$ cat src/rtl/seq_pkg.sv
// Shared types and helpers for the board sequencer.
// State encodings, board source codes and saturating score add.
package seq_pkg;

    typedef enum logic [2:0] {
        S_IDLE   = 3'd0,
        S_GEN    = 3'd1,
        S_PLAY   = 3'd2,
        S_ELIM   = 3'd3,
        S_REFILL = 3'd4,
        S_OVER   = 3'd5
    } state_e;

    localparam logic BOARD_SRC_GEN     = 1'b0;
    localparam logic BOARD_SRC_REFRESH = 1'b1;

    function automatic logic [31:0] score_sat_add(
        input logic [31:0] a,
        input logic [31:0] b,
        input logic [31:0] max
    );
        logic [32:0] sum;
        sum = {1'b0, a} + {1'b0, b};
        return (sum > {1'b0, max}) ? max : sum[31:0];
    endfunction

endpackage

$ cat src/rtl/board_sequencer_if.sv
// Handshake bundle between the board sequencer and the game units.
// master = unit/stimulus side, slave = sequencer side.
interface board_sequencer_if #(
    parameter int SCORE_W = 10
) ();

    logic               start;
    logic               confirm;
    logic               gen_done;
    logic               elim_done;
    logic [6:0]         elim_count;
    logic               refill_done;
    logic               gen_req;
    logic               elim_req;
    logic               refill_req;
    logic               board_we;
    logic               board_sel;
    logic [SCORE_W-1:0] score;
    logic [7:0]         moves;
    logic [2:0]         state;
    logic               busy;
    logic               game_over;
    logic               timeout_err;

    modport master (
        output start, confirm, gen_done,
        output elim_done, elim_count, refill_done,
        input  gen_req, elim_req, refill_req,
        input  board_we, board_sel, score, moves,
        input  state, busy, game_over, timeout_err
    );

    modport slave (
        input  start, confirm, gen_done,
        input  elim_done, elim_count, refill_done,
        output gen_req, elim_req, refill_req,
        output board_we, board_sel, score, moves,
        output state, busy, game_over, timeout_err
    );

endinterface

$ cat src/rtl/seq_phase_timer.sv
// Phase watchdog: counts cycles spent in a phase, flags the last one.
// clear wins over enable so each phase starts from zero.
module seq_phase_timer #(
    parameter int TIMEOUT = 1024
) (
    input  logic clk,
    input  logic rst,
    input  logic clear,
    input  logic enable,
    output logic expired
);

    localparam int CW = (TIMEOUT > 1) ? $clog2(TIMEOUT) : 1;

    logic [CW-1:0] cnt_q, cnt_d;

    always_comb begin
        cnt_d = cnt_q;
        if (clear) begin
            cnt_d = '0;
        end else if (enable) begin
            cnt_d = cnt_q + 1'b1;
        end
    end

    always_ff @(posedge clk or posedge rst) begin
        if (rst) begin
            cnt_q <= '0;
        end else begin
            cnt_q <= cnt_d;
        end
    end

    assign expired = enable && (cnt_q == CW'(TIMEOUT - 1));

endmodule

$ cat src/rtl/board_sequencer.sv
// Game flow controller: generate, play, eliminate, refill, with watchdog.
// Define SEQ_WIN_LIMIT_EN to end the game once score reaches WIN_SCORE.
import seq_pkg::*;

module board_sequencer #(
    parameter int TIMEOUT   = 1024,
    parameter int SCORE_W   = 10,
    parameter int WIN_SCORE = 500
) (
    input  logic              clk,
    input  logic              rst,
    board_sequencer_if.slave  bus
);

    localparam logic [31:0] SCORE_MAX = 32'({SCORE_W{1'b1}});

    state_e             state_q, state_d;
    logic [SCORE_W-1:0] score_q, score_d;
    logic [7:0]         moves_q, moves_d;
    logic               timeout_err_q, timeout_err_d;
    logic               gen_req_q, elim_req_q, refill_req_q;
    logic               board_we, board_sel;
    logic               busy, expired, win_reached;

    assign busy = (state_q == S_GEN) || (state_q == S_ELIM) ||
                  (state_q == S_REFILL);

`ifdef SEQ_WIN_LIMIT_EN
    assign win_reached   = 32'(score_q) >= 32'(WIN_SCORE);
    assign bus.game_over = (state_q == S_OVER);
`else
    assign win_reached   = 1'b0;
    assign bus.game_over = 1'b0;
`endif

    seq_phase_timer #(
        .TIMEOUT (TIMEOUT)
    ) u_timer (
        .clk     (clk),
        .rst     (rst),
        .clear   (state_d != state_q),
        .enable  (busy),
        .expired (expired)
    );

    always_comb begin
        state_d       = state_q;
        score_d       = score_q;
        moves_d       = moves_q;
        timeout_err_d = timeout_err_q;
        board_we      = 1'b0;
        board_sel     = BOARD_SRC_GEN;
        unique case (state_q)
            S_IDLE, S_OVER: begin
                if (bus.start) begin
                    state_d       = S_GEN;
                    score_d       = '0;
                    moves_d       = '0;
                    timeout_err_d = 1'b0;
                end
            end
            S_GEN: begin
                if (bus.gen_done) begin
                    board_we = 1'b1;
                    state_d  = S_PLAY;
                end else if (expired) begin
                    timeout_err_d = 1'b1;
                    state_d       = S_IDLE;
                end
            end
            S_PLAY: begin
                if (bus.confirm) begin
                    state_d = S_ELIM;
                    if (moves_q != 8'hFF) begin
                        moves_d = moves_q + 8'd1;
                    end
                end
            end
            S_ELIM: begin
                // done beats a same-cycle timeout
                if (bus.elim_done) begin
                    if (bus.elim_count != 7'd0) begin
                        score_d = SCORE_W'(score_sat_add(
                            32'(score_q), 32'(bus.elim_count),
                            SCORE_MAX));
                        state_d = S_REFILL;
                    end else begin
                        state_d = S_PLAY;
                    end
                end else if (expired) begin
                    timeout_err_d = 1'b1;
                    state_d       = S_PLAY;
                end
            end
            S_REFILL: begin
                if (bus.refill_done) begin
                    board_we  = 1'b1;
                    board_sel = BOARD_SRC_REFRESH;
                    state_d   = win_reached ? S_OVER : S_PLAY;
                end else if (expired) begin
                    timeout_err_d = 1'b1;
                    state_d       = S_PLAY;
                end
            end
            default: state_d = S_IDLE;
        endcase
    end

    always_ff @(posedge clk or posedge rst) begin
        if (rst) begin
            state_q       <= S_IDLE;
            score_q       <= '0;
            moves_q       <= '0;
            timeout_err_q <= 1'b0;
            gen_req_q     <= 1'b0;
            elim_req_q    <= 1'b0;
            refill_req_q  <= 1'b0;
        end else begin
            state_q       <= state_d;
            score_q       <= score_d;
            moves_q       <= moves_d;
            timeout_err_q <= timeout_err_d;
            gen_req_q     <= (state_d == S_GEN);
            elim_req_q    <= (state_d == S_ELIM);
            refill_req_q  <= (state_d == S_REFILL);
        end
    end

    assign bus.gen_req     = gen_req_q;
    assign bus.elim_req    = elim_req_q;
    assign bus.refill_req  = refill_req_q;
    assign bus.board_we    = board_we;
    assign bus.board_sel   = board_sel;
    assign bus.score       = score_q;
    assign bus.moves       = moves_q;
    assign bus.state       = state_q;
    assign bus.busy        = busy;
    assign bus.timeout_err = timeout_err_q;

endmodule

$ cat src/flat_wrapper.sv
// flat-port wrapper written by rule: the top's interface ports become plain ports
module board_sequencer_flat 
#(
    parameter int TIMEOUT   = 1024,
    parameter int SCORE_W   = 10,
    parameter int WIN_SCORE = 500
)
  (clk, rst, bus_start, bus_confirm, bus_gen_done, bus_elim_done, bus_elim_count, bus_refill_done, bus_gen_req, bus_elim_req, bus_refill_req, bus_board_we, bus_board_sel, bus_score, bus_moves, bus_state, bus_busy, bus_game_over, bus_timeout_err);
  board_sequencer_if #(.SCORE_W(SCORE_W)) bus_i ();
  input  logic clk;
  input  logic rst;
  input wire logic [$bits(bus_i.start)-1:0] bus_start;
  input wire logic [$bits(bus_i.confirm)-1:0] bus_confirm;
  input wire logic [$bits(bus_i.gen_done)-1:0] bus_gen_done;
  input wire logic [$bits(bus_i.elim_done)-1:0] bus_elim_done;
  input wire logic [$bits(bus_i.elim_count)-1:0] bus_elim_count;
  input wire logic [$bits(bus_i.refill_done)-1:0] bus_refill_done;
  output wire logic [$bits(bus_i.gen_req)-1:0] bus_gen_req;
  output wire logic [$bits(bus_i.elim_req)-1:0] bus_elim_req;
  output wire logic [$bits(bus_i.refill_req)-1:0] bus_refill_req;
  output wire logic [$bits(bus_i.board_we)-1:0] bus_board_we;
  output wire logic [$bits(bus_i.board_sel)-1:0] bus_board_sel;
  output wire logic [$bits(bus_i.score)-1:0] bus_score;
  output wire logic [$bits(bus_i.moves)-1:0] bus_moves;
  output wire logic [$bits(bus_i.state)-1:0] bus_state;
  output wire logic [$bits(bus_i.busy)-1:0] bus_busy;
  output wire logic [$bits(bus_i.game_over)-1:0] bus_game_over;
  output wire logic [$bits(bus_i.timeout_err)-1:0] bus_timeout_err;
  assign bus_i.start = bus_start;
  assign bus_i.confirm = bus_confirm;
  assign bus_i.gen_done = bus_gen_done;
  assign bus_i.elim_done = bus_elim_done;
  assign bus_i.elim_count = bus_elim_count;
  assign bus_i.refill_done = bus_refill_done;
  assign bus_gen_req = bus_i.gen_req;
  assign bus_elim_req = bus_i.elim_req;
  assign bus_refill_req = bus_i.refill_req;
  assign bus_board_we = bus_i.board_we;
  assign bus_board_sel = bus_i.board_sel;
  assign bus_score = bus_i.score;
  assign bus_moves = bus_i.moves;
  assign bus_state = bus_i.state;
  assign bus_busy = bus_i.busy;
  assign bus_game_over = bus_i.game_over;
  assign bus_timeout_err = bus_i.timeout_err;
  board_sequencer #(.TIMEOUT(TIMEOUT), .SCORE_W(SCORE_W), .WIN_SCORE(WIN_SCORE)) u_core (.clk(clk), .rst(rst), .bus(bus_i));
endmodule
$ cat config.mk
export PLATFORM = ihp-sg13g2
export DESIGN_NAME = board_sequencer_flat
export DESIGN_NICKNAME = d
export VERILOG_FILES = /design/src/rtl/seq_pkg.sv /design/src/rtl/board_sequencer_if.sv /design/src/rtl/seq_phase_timer.sv /design/src/rtl/board_sequencer.sv /design/src/flat_wrapper.sv
export SDC_FILE = /design/constraint.sdc
export NUM_CORES = 1
export LEC_CHECK = 0
export ABC_AREA = 0
export ABC_CLOCK_PERIOD_IN_PS = 1680
export BUFFER_PORTS_ARGS = -buffer_cell sg13g2_buf_2
export CAP_MARGIN = 5
export CORE_MARGIN = 20
export CORE_UTILIZATION = 45
export DETAILED_ROUTE_END_ITERATION = 16
export GPL_TIMING_DRIVEN = 0
export PLACE_DENSITY = 0.67
export SYNTH_ARGS = -nofsm -noshare
export SYNTH_HDL_FRONTEND = slang
export SYNTH_SLANG_ARGS = --single-unit
$ cat constraint.sdc
create_clock -name clk -period 1.68 [get_ports clk]
set_input_delay 0.336 -clock clk [delete_from_list [all_inputs] [get_ports clk]]
set_output_delay 0.336 -clock clk [all_outputs]
set_load 0.02 [all_outputs]
Word-level counts from Yosys, hierarchy flattened
Cells that the tools add are included.
Storage, ports and cells
  bits in registers: 35
  latch bits: 0
  RAM bits: 0
  ROM bits: 0
  input port bits: 14
  logic and storage cells: 74
  memories: 0
Cells by class
  $add $sub $neg: 3
  multipliers: 0
  div/mod/pow operators: 0
  order comparisons: 1
  equality and inequality tests: 19
  shift-type cells: 0
  mux-type cells: 30
  bitwise operators: 0
  reductions and logical operators: 13
Operator list (count)
  $mux W10: 6
  $mux W3: 8
  $mux W8: 3
  $pmux W10 S2: 1
  $pmux W8 S2: 1
  $pmux W3 S5: 1
  $ne A2 B2 Y1 const B: 7
  $add A10 B7 Y11: 1
  $gt A11 B10 Y1 const B: 1
  $add A10 B1 Y10 const B: 1
  $eq A10 B10 Y1 const B: 1
  $eq A3 B2 Y1 const B: 3
  $eq A3 B3 Y1 const B: 3
  $add A8 B1 Y8 const B: 1
  $mux W1: 8
  $ne A8 B8 Y1 const B: 1
  $reduce_and A4 Y1: 2
  $reduce_bool A7 Y1: 1
  $eq A3 B1 Y1 const B: 2
  $reduce_bool A2 Y1: 3
  $reduce_and A5 Y1: 1
  $pmux W1 S4: 1
  $reduce_bool A4 Y1: 1
  $logic_not A3 Y1: 1
  other kinds (6): 7

Logic depth before layout (Yosys ltp)
Gate-level depths: netlist (run 1).
  depth after elaboration: 9
  gate-level depth with buffers: 9

Modules after synthesis
A second synthesis (run 1) with hierarchy kept.
Second synthesis, totals
  cells, all modules: 258
  area total of the unflattened synthesis: 3851.7 um2
By module, submodules not included
  board_sequencer: times used 1, cells an instance 206, area an instance 2919.1 um2
  seq_phase_timer: times used 1, cells an instance 52, area an instance 932.6 um2

Worst setup path after synthesis (run 1)
OpenSTA, ideal clock, no wires.
  path type: input to register
  from: input bus_elim_count[0]
  to: register u_core.score_q[7], in the netlist u_core.bus.score[7]
  library setup time: 0.138 ns
  data arrival time: 1.294 ns
  required time: 1.542 ns
  setup slack: 0.248 ns
  stages: 7
  cells stage by stage: nand2_2 > o21ai_1 > a21o_2 > nand2_2 > a221oi_1 > o21ai_1 > a221oi_1
On the way
  longest elaborated chain between the ends: 6
  elaborated cells on any way between the ends: 9
  those cells by class: add/sub (1); order compare (1); eq/ne (1); mux (4); reduce/logical (2)
RTL lines
  start, declared: RTL line flat_wrapper.sv:16  | input wire logic [$bits(bus_i.elim_count)-1:0] bus_elim_count;
  $add A10 B7 Y11: RTL line seq_pkg.sv:23  | sum = {1'b0, a} + {1'b0, b};
  $gt A11 B10 Y1: RTL line seq_pkg.sv:24  | return (sum > {1'b0, max}) ? max : sum[31:0];
  $mux W10: RTL line seq_pkg.sv:24
  $mux W10: RTL line board_sequencer.sv:82  | if (bus.elim_count != 7'd0) begin
  $mux W10: RTL line board_sequencer.sv:81  | if (bus.elim_done) begin
  $pmux W10 S2: RTL line board_sequencer.sv:53  | unique case (state_q)
  end signal, assigned: RTL line board_sequencer.sv:120  | score_q <= score_d;
  end, declared: RTL line board_sequencer.sv:18  | logic [SCORE_W-1:0] score_q, score_d;
Parallel ways exist; a longest one is shown, timed or not. The select of a mux whose other input is x is not followed.
A chain may end at the register's enable or synchronous reset.

Final worst setup path (run 1)
  from: register u_core.state_q[1], in the netlist u_core.bus.state[1]
  to: output bus_board_sel
On the way
  longest elaborated chain between the ends: 2
RTL lines
  start, declared: RTL line board_sequencer.sv:17  | state_e state_q, state_d;
  start signal, assigned: RTL line board_sequencer.sv:119  | state_q <= state_d;
  $eq A3 B3 Y1: RTL line board_sequencer.sv:53
  $mux W1: RTL line board_sequencer.sv:53
  end, declared: RTL line flat_wrapper.sv:22  | output wire logic [$bits(bus_i.board_sel)-1:0] bus_board_sel;
No other way between the ends.

==> metrics, run 1 <==
Syn-to-layout area delta 17.3%; H-tree lvl count 3; final period utilization 93.1%; Cell variety after synth 30; placed cells 331; fillers between 500 and 600; setup TNS 0 ns; most numerous cell in the Yosys netlist dfrbpq_1; crit start category register; Iteration-0 DRC Markers roughly 120; status finished clean; register area share after synthesis 43.0%; core footprint 0.00849 mm²; DR top layer Metal4; Routed WL about 8.2 mm; WL Metal3 3.53 mm; clk sinks 35; CTS tree built; dpl hpwl 6.23 mm; max_cap viols 0; diode count 0; Design Area, Final 0.00468 mm²; layout net count roughly 360; crit path from u_core.bus.state[1]; remaining antenna violation count after routing 0; CP endpoint kind output pin; Worst-Margin Slew 0.328 ns; Worst-Skew Late Latency 0.23 ns; routability cong. 0.497; min-delay worst type register to register; Final Critical Period 1.56 ns; Setup violations, final 0; worst reg2reg setup slack 0.14 ns; leakage power 255 nW; maximum VDD drop 10.7 mV; Max Slew Vio Count 0; top cell type's share of synthesized area 43.0%; Syn Nets slightly below 300; CP Data Arrival Time 1.23 ns; vias in the first global route 2149; worst clock skew ~0.013 ns; Area contributors post-synth dfrbpq_1 43%, o21ai_1 6.1%, nor2_1 5.1%; cell accounting for the most synthesized area dfrbpq_1; fmax 639 MHz; # DRC 0; Clock Pin Slew Worst Setup and Hold Paths 0.04 ns; clk root buf buf_4; Max-slew headroom 86.9%; die height 134 µm; Post-Syn Area 0.00399 mm²; Num CTS Buffers 9; Syn Area/Cell about 14 µm²; YS warnings 1; Metal4 Wirelength 194 µm; max-fanout violation count 0; fin cells ~350; vias per inst 6.18; Hold WS around 0.29 ns; initial antenna violation count 0; Port Buffers 39; Initial Utilization 47.0%; RSZ-0062 raised after global routing no; share of layout cells above drive strength 1 approximately 18%; Critical R2R Launch u_core.bus.state[2]; WL per Instance 23.5 µm; largest net degree at the start of global routing 9; first-pass GRT wire length 12.9 mm; first-pass detailed-route iteration total 4; GRT overflow 0; Final Hold Viols 0; Critical Path End bus_board_sel; via count between 2000 and 2500; r2r endpoint u_core.bus.moves[5]; data required time at the worst endpoint 1.34 ns; worst-path fanout max 8; dpl cell area 0.00444 mm²; All-Layer GR Usage between 6 and 7%; Metal2 wire length about 4.5 mm; die width between 100 and 150 µm; CP Class register to output pin; row count 24; ys flop type dfrbpq_1; clk buf depth 2; Die ar. 0.0180 mm²; Yosys reg bits 35; Synth top cells by count 35 x dfrbpq_1, 28 x nor2_1, 27 x o21ai_1, 22 x inv_1, 22 x nand2_1; hold buffer count at cts 0; number of top-level pins 43; Cells after Synth 278; Pwr per Cell Area 630 mW/mm²; cell depth of the worst flop-to-flop path 9; tap cells 0
[layer usage]
layer	global-route usage (%)	up-vias
Metal1	-	1154
Metal2	16.6	976
Metal5	0	-
Metal3	9.97	39
Metal4	0	0
[critical path, cell delays in order, from the launching register on]
cell and delay (ns):
dfrbpq_1 0.26, buf_1 0.12, buf_1 0.15, nand2b_1 0.13
nor2_1 0.13, and2_1 0.12, buf_2 0.10
[worst min-delay path by stage]
stage / start / to / slack (ns) / cells after the start
final: u_core.bus.timeout_err / u_core.bus.timeout_err / 0.29 / 2
after global routing: u_core.u_timer.cnt_q[5] / u_core.u_timer.cnt_q[5] / 0.31 / 2
after CTS: u_core.bus.timeout_err / u_core.bus.timeout_err / 0.30 / 2
after detailed placement: u_core.bus.timeout_err / u_core.bus.timeout_err / 0.29 / 2
after global placement: u_core.u_timer.cnt_q[5] / u_core.u_timer.cnt_q[5] / 0.28 / 2
after floorplan: u_core.u_timer.cnt_q[5] / u_core.u_timer.cnt_q[5] / 0.26 / 2
[power breakdown]
group	switching (mW)	internal (mW)	total, mW
sequential	0.117	1.36	1.47
clock	0.207	0.205	0.413
combinational	0.648	0.409	1.06
total	0.973	1.97	2.95
[cell usage in the layout (no fill, tap or decap), drive strengths merged]
cell type  count
a22oi          7
a21oi         15
o21ai         27
nand3b         1
nor3           7
and2           9
nand2         24
nand2b         6
and4           3
nand3         10
nor2          30
dfrbpq        35
and3           4
inv           27
nor2b          9
nand4         10
a221oi        13
xor2           6
tielo          1
or2            9
a21o           6
or3            2
buf           78
nor4           6
xnor2          6
[metrics by stage]
stage                     worst slack [ns]  utilization [%]  power [mW]
after floorplan                      0.248                -        2.14
after global placement             -0.0746             51.1        2.45
after detailed placement            -0.145             52.3        2.51
after CTS                           0.0406             54.2        2.92
after global routing               0.00645             55.1        3.11
final                                0.116             55.1        2.95
[state kept, by name (all words and copies together), names as in the netlist]
| name | flops |
|---|---|
| u_core.u_timer.cnt_q | 10 |
| u_core.bus.refill_req | 1 |
| u_core.bus.state | 3 |
| u_core.bus.elim_req | 1 |
| u_core.bus.gen_req | 1 |
| u_core.bus.timeout_err | 1 |
| u_core.bus.score | 10 |
| u_core.bus.moves | 8 |
[timing repair]
item,4_1_cts,5_1_grt
gates resized for setup,0,3
setup endpoints to repair,0,18
setup buffers,0,7
[kinds of logic after synthesis]
| group | Yosys count | share of synthesized area, % |
|---|---|---|
| flip-flops | 35 | 43.0 |
| AO/OA/AOI/OAI | 68 | 18.2 |
| buffers and inverters | 32 | 4.96 |
| AND/OR/NAND/NOR | 130 | 29.3 |
| other | 1 | 0.182 |
| XOR/XNOR | 12 | 4.37 |
[area by class of cell]
type	instances	area [µm²]	share of cell area, %
Multi-Input combinational cell	210	2080	44.5
Sequential cell	35	1710	36.7
Clock inverter	5	27.2	0.582
Tie cell	1	7.26	0.155
Timing Repair Buffer	60	524	11.2
Clock buffer	9	131	2.79
Inverter	22	120	2.56
Buffer	9	70.8	1.51
Note: power is estimated with default switching activity, not from simulation.
==> run 2, diff against run 1 <==
Settings changed: SYNTH_HIERARCHICAL set to 1.
==> metrics, run 2 <==
status finished, violations left; violated checks setup timing; Port Buffers just over 40; routability cong. 0.500; Cell variety after synth 33; fillers about 450; Syn Nets 272; dpl hpwl slightly below 6 mm; CTS tree built; diode count 0; worst-path fanout max 5; Clock Pin Slew Worst Setup and Hold Paths roughly 0.040 ns; number of top-level pins 43; Num CTS Buffers 9; H-tree lvl count 3; ys flop type dfrbpq_1; dpl cell area roughly 0.0044 mm²; worst-path cell chain buf_8 -> nand2b_2 -> o21ai_1 -> nand4_1 -> buf_4 -> nor3_2 -> and3_2 -> buf_2 -> nor3_2 -> o21ai_1 -> a22oi_1 -> nand2_2 -> buf_8 -> buf_16 -> nor2b_1 -> mux2_1; RSZ-0062 raised after global routing yes; Die ar. 0.0176 mm²; Syn-to-layout area delta 25.3%; commonest non-fill, non-tap cell in the layout buf_2; Pwr per Cell Area approximately 690 mW/mm²; vias per inst 5.80; maximum VDD drop 6.05 mV; Worst Path Buf+Inv 5; cell accounting for the most synthesized area dfrbpq_1; CP Class register to register; Post-Syn Area a little under 0.004 mm²; Worst-Margin Slew around 0.25 ns; Area contributors post-synth dfrbpq_1 45%, o21ai_1 7.3%, nor2_1 5.7%; hold buffer count at cts 0; Setup violations, final 11; Initial Utilization roughly 48%; via count 2025; Routed WL between 7 and 8 mm; register area share after synthesis around 45%; Yosys reg bits 35; clk root buf buf_4; top cell type's share of synthesized area 44.5%; commonest non-fill, non-tap cells in the layout 45 x buf_2, 32 x dfrbpq_1, 31 x o21ai_1; most numerous cell in the Yosys netlist dfrbpq_1; PnR worst setup slack -0.192 ns; largest net degree at the start of global routing 9; data required time at the worst endpoint 1.79 ns; Worst-Skew Late Latency 0.23 ns; slowest stage delay, CP 0.19 ns; final period utilization 111%; family with the most delay on the worst path simple AND/OR/NAND/NOR gates; Max Slew Vio Count 0; Design Area, Final between 0.004 and 0.005 mm²; CP Data Arrival Time 1.99 ns; max_cap viols 0; Synth top cells by count 35 x dfrbpq_1, 31 x o21ai_1, 30 x nor2_1, 20 x inv_1; first-pass detailed-route iteration total 4; Cells after Synth 258; clk buf depth 2; tap cells 0; first-pass GRT wire length 12.7 mm; Final Hold Viols 0; max-fanout violation count 0; YS warnings 5; Layout Utilization 60.3%; Max-slew headroom approximately nine tenths; # DRC 0; crit start category register; row count 23; Final Critical Period 1.87 ns; remaining antenna violation count after routing 0; Final Power roughly 3.3 mW; die width around 130 µm; min-delay worst type primary input to register; Iteration-0 DRC Markers 79; fmax 534 MHz; CP endpoint kind register; Crit-path slowest cell dfrbpq_2; GRT overflow 0; leakage power 224 nW; clk sinks 35; share of layout cells above drive strength 1 24.1%; die height 133 µm; All-Layer GR Usage 6.48%; Hold WS 0.311 ns; WL per Instance 22.8 µm; worst clock skew 0.00352 ns; core footprint approximately 0.0080 mm²; Syn Area/Cell 14.9 µm²; initial antenna violation count 0; layout net count 360; vias in the first global route between 2000 and 2500
## run 2: worst reg2reg max path: cells and delay by family (launching register included)
| family | cells | stage delay [ns] |
|---|---|---|
| and+or+nand+nor | 7 | 0.66 |
| buffers and inverters | 5 | 0.42 |
| AOI/OAI and AO/OA | 3 | 0.37 |
| DFF | 1 | 0.19 |
| muxes | 1 | 0.11 |
## run 2: cell families after synthesis
group / after synthesis / share of synthesized area, %
AO/OA/AOI/OAI: 63 / 16.8
XOR/XNOR: 10 / 3.77
buffers and inverters: 29 / 5.18
flip-flops: 35 / 44.5
multiplexers: 5 / 2.36
other: 1 / 0.188
AND/OR/NAND/NOR: 115 / 27.2
## run 2: layer usage
layer   up-vias  wire, µm  part of all wire [%]  global-route usage, %
Metal5        -         0                     0                      0
Metal4        0       136                   1.7                      0
Metal3       23      3540                    44                   10.7
Metal2      895      4290                    54                   15.9
Metal1     1107         -                     -                      -
## run 2: worst paths after layout
path | start | slack [ns] | depth (start not counted) | end
max reg2reg | u_core/bus.state[0] | -0.19 | 16 | u_core/u_timer/cnt_q[6]
max in group asynchronous | rst | 0.66 | 5 | u_core/bus.moves[0]
min in group asynchronous | rst | 0.37 | 2 | u_core/u_timer/cnt_q[7]
max | u_core/bus.state[0] | -0.19 | 16 | u_core/u_timer/cnt_q[6]
min reg2reg | u_core/bus.timeout_err | 0.32 | 2 | u_core/bus.timeout_err
min | bus_confirm | 0.31 | 3 | u_core/bus.moves[5]
## run 2: power breakdown
| part | switching [mW] | internal (mW) | total, mW |
|---|---|---|---|
| Combinational | 0.710 | 0.678 | 1.39 |
| Clock | 0.204 | 0.205 | 0.409 |
| Sequential | 0.139 | 1.40 | 1.54 |
| Total | 1.05 | 2.29 | 3.34 |
## run 2: through the flow
step / setup TNS (ns) / cells / setup slack (ns)
6_report: -1.71 / 349 / -0.192
5_1_grt: -3.73 / 349 / -0.347
3_5_place_dp: -8.40 / 311 / -0.777
2_1_floorplan: -3.89 / 258 / -0.400
3_3_place_gp: -4.88 / 299 / -0.456
4_1_cts: -1.80 / 351 / -0.184
## run 2: area by class of cell
class / count / area (µm²) / area share (%)
clock buffers: 9 / 131 / 2.71
clock inverters: 5 / 27.2 / 0.564
multi-input cells: 193 / 1960 / 40.7
tie cells: 1 / 7.26 / 0.150
repair buffers: 80 / 787 / 16.3
inverters: 20 / 109 / 2.25
plain buffers: 6 / 83.5 / 1.73
flip-flops and latches: 35 / 1720 / 35.6
## run 2: repair_timing
item	CTS	global route
resized for setup	16	10
pin swaps	11	10
endpoints found under the setup margin	17	32
setup buffers	32	6
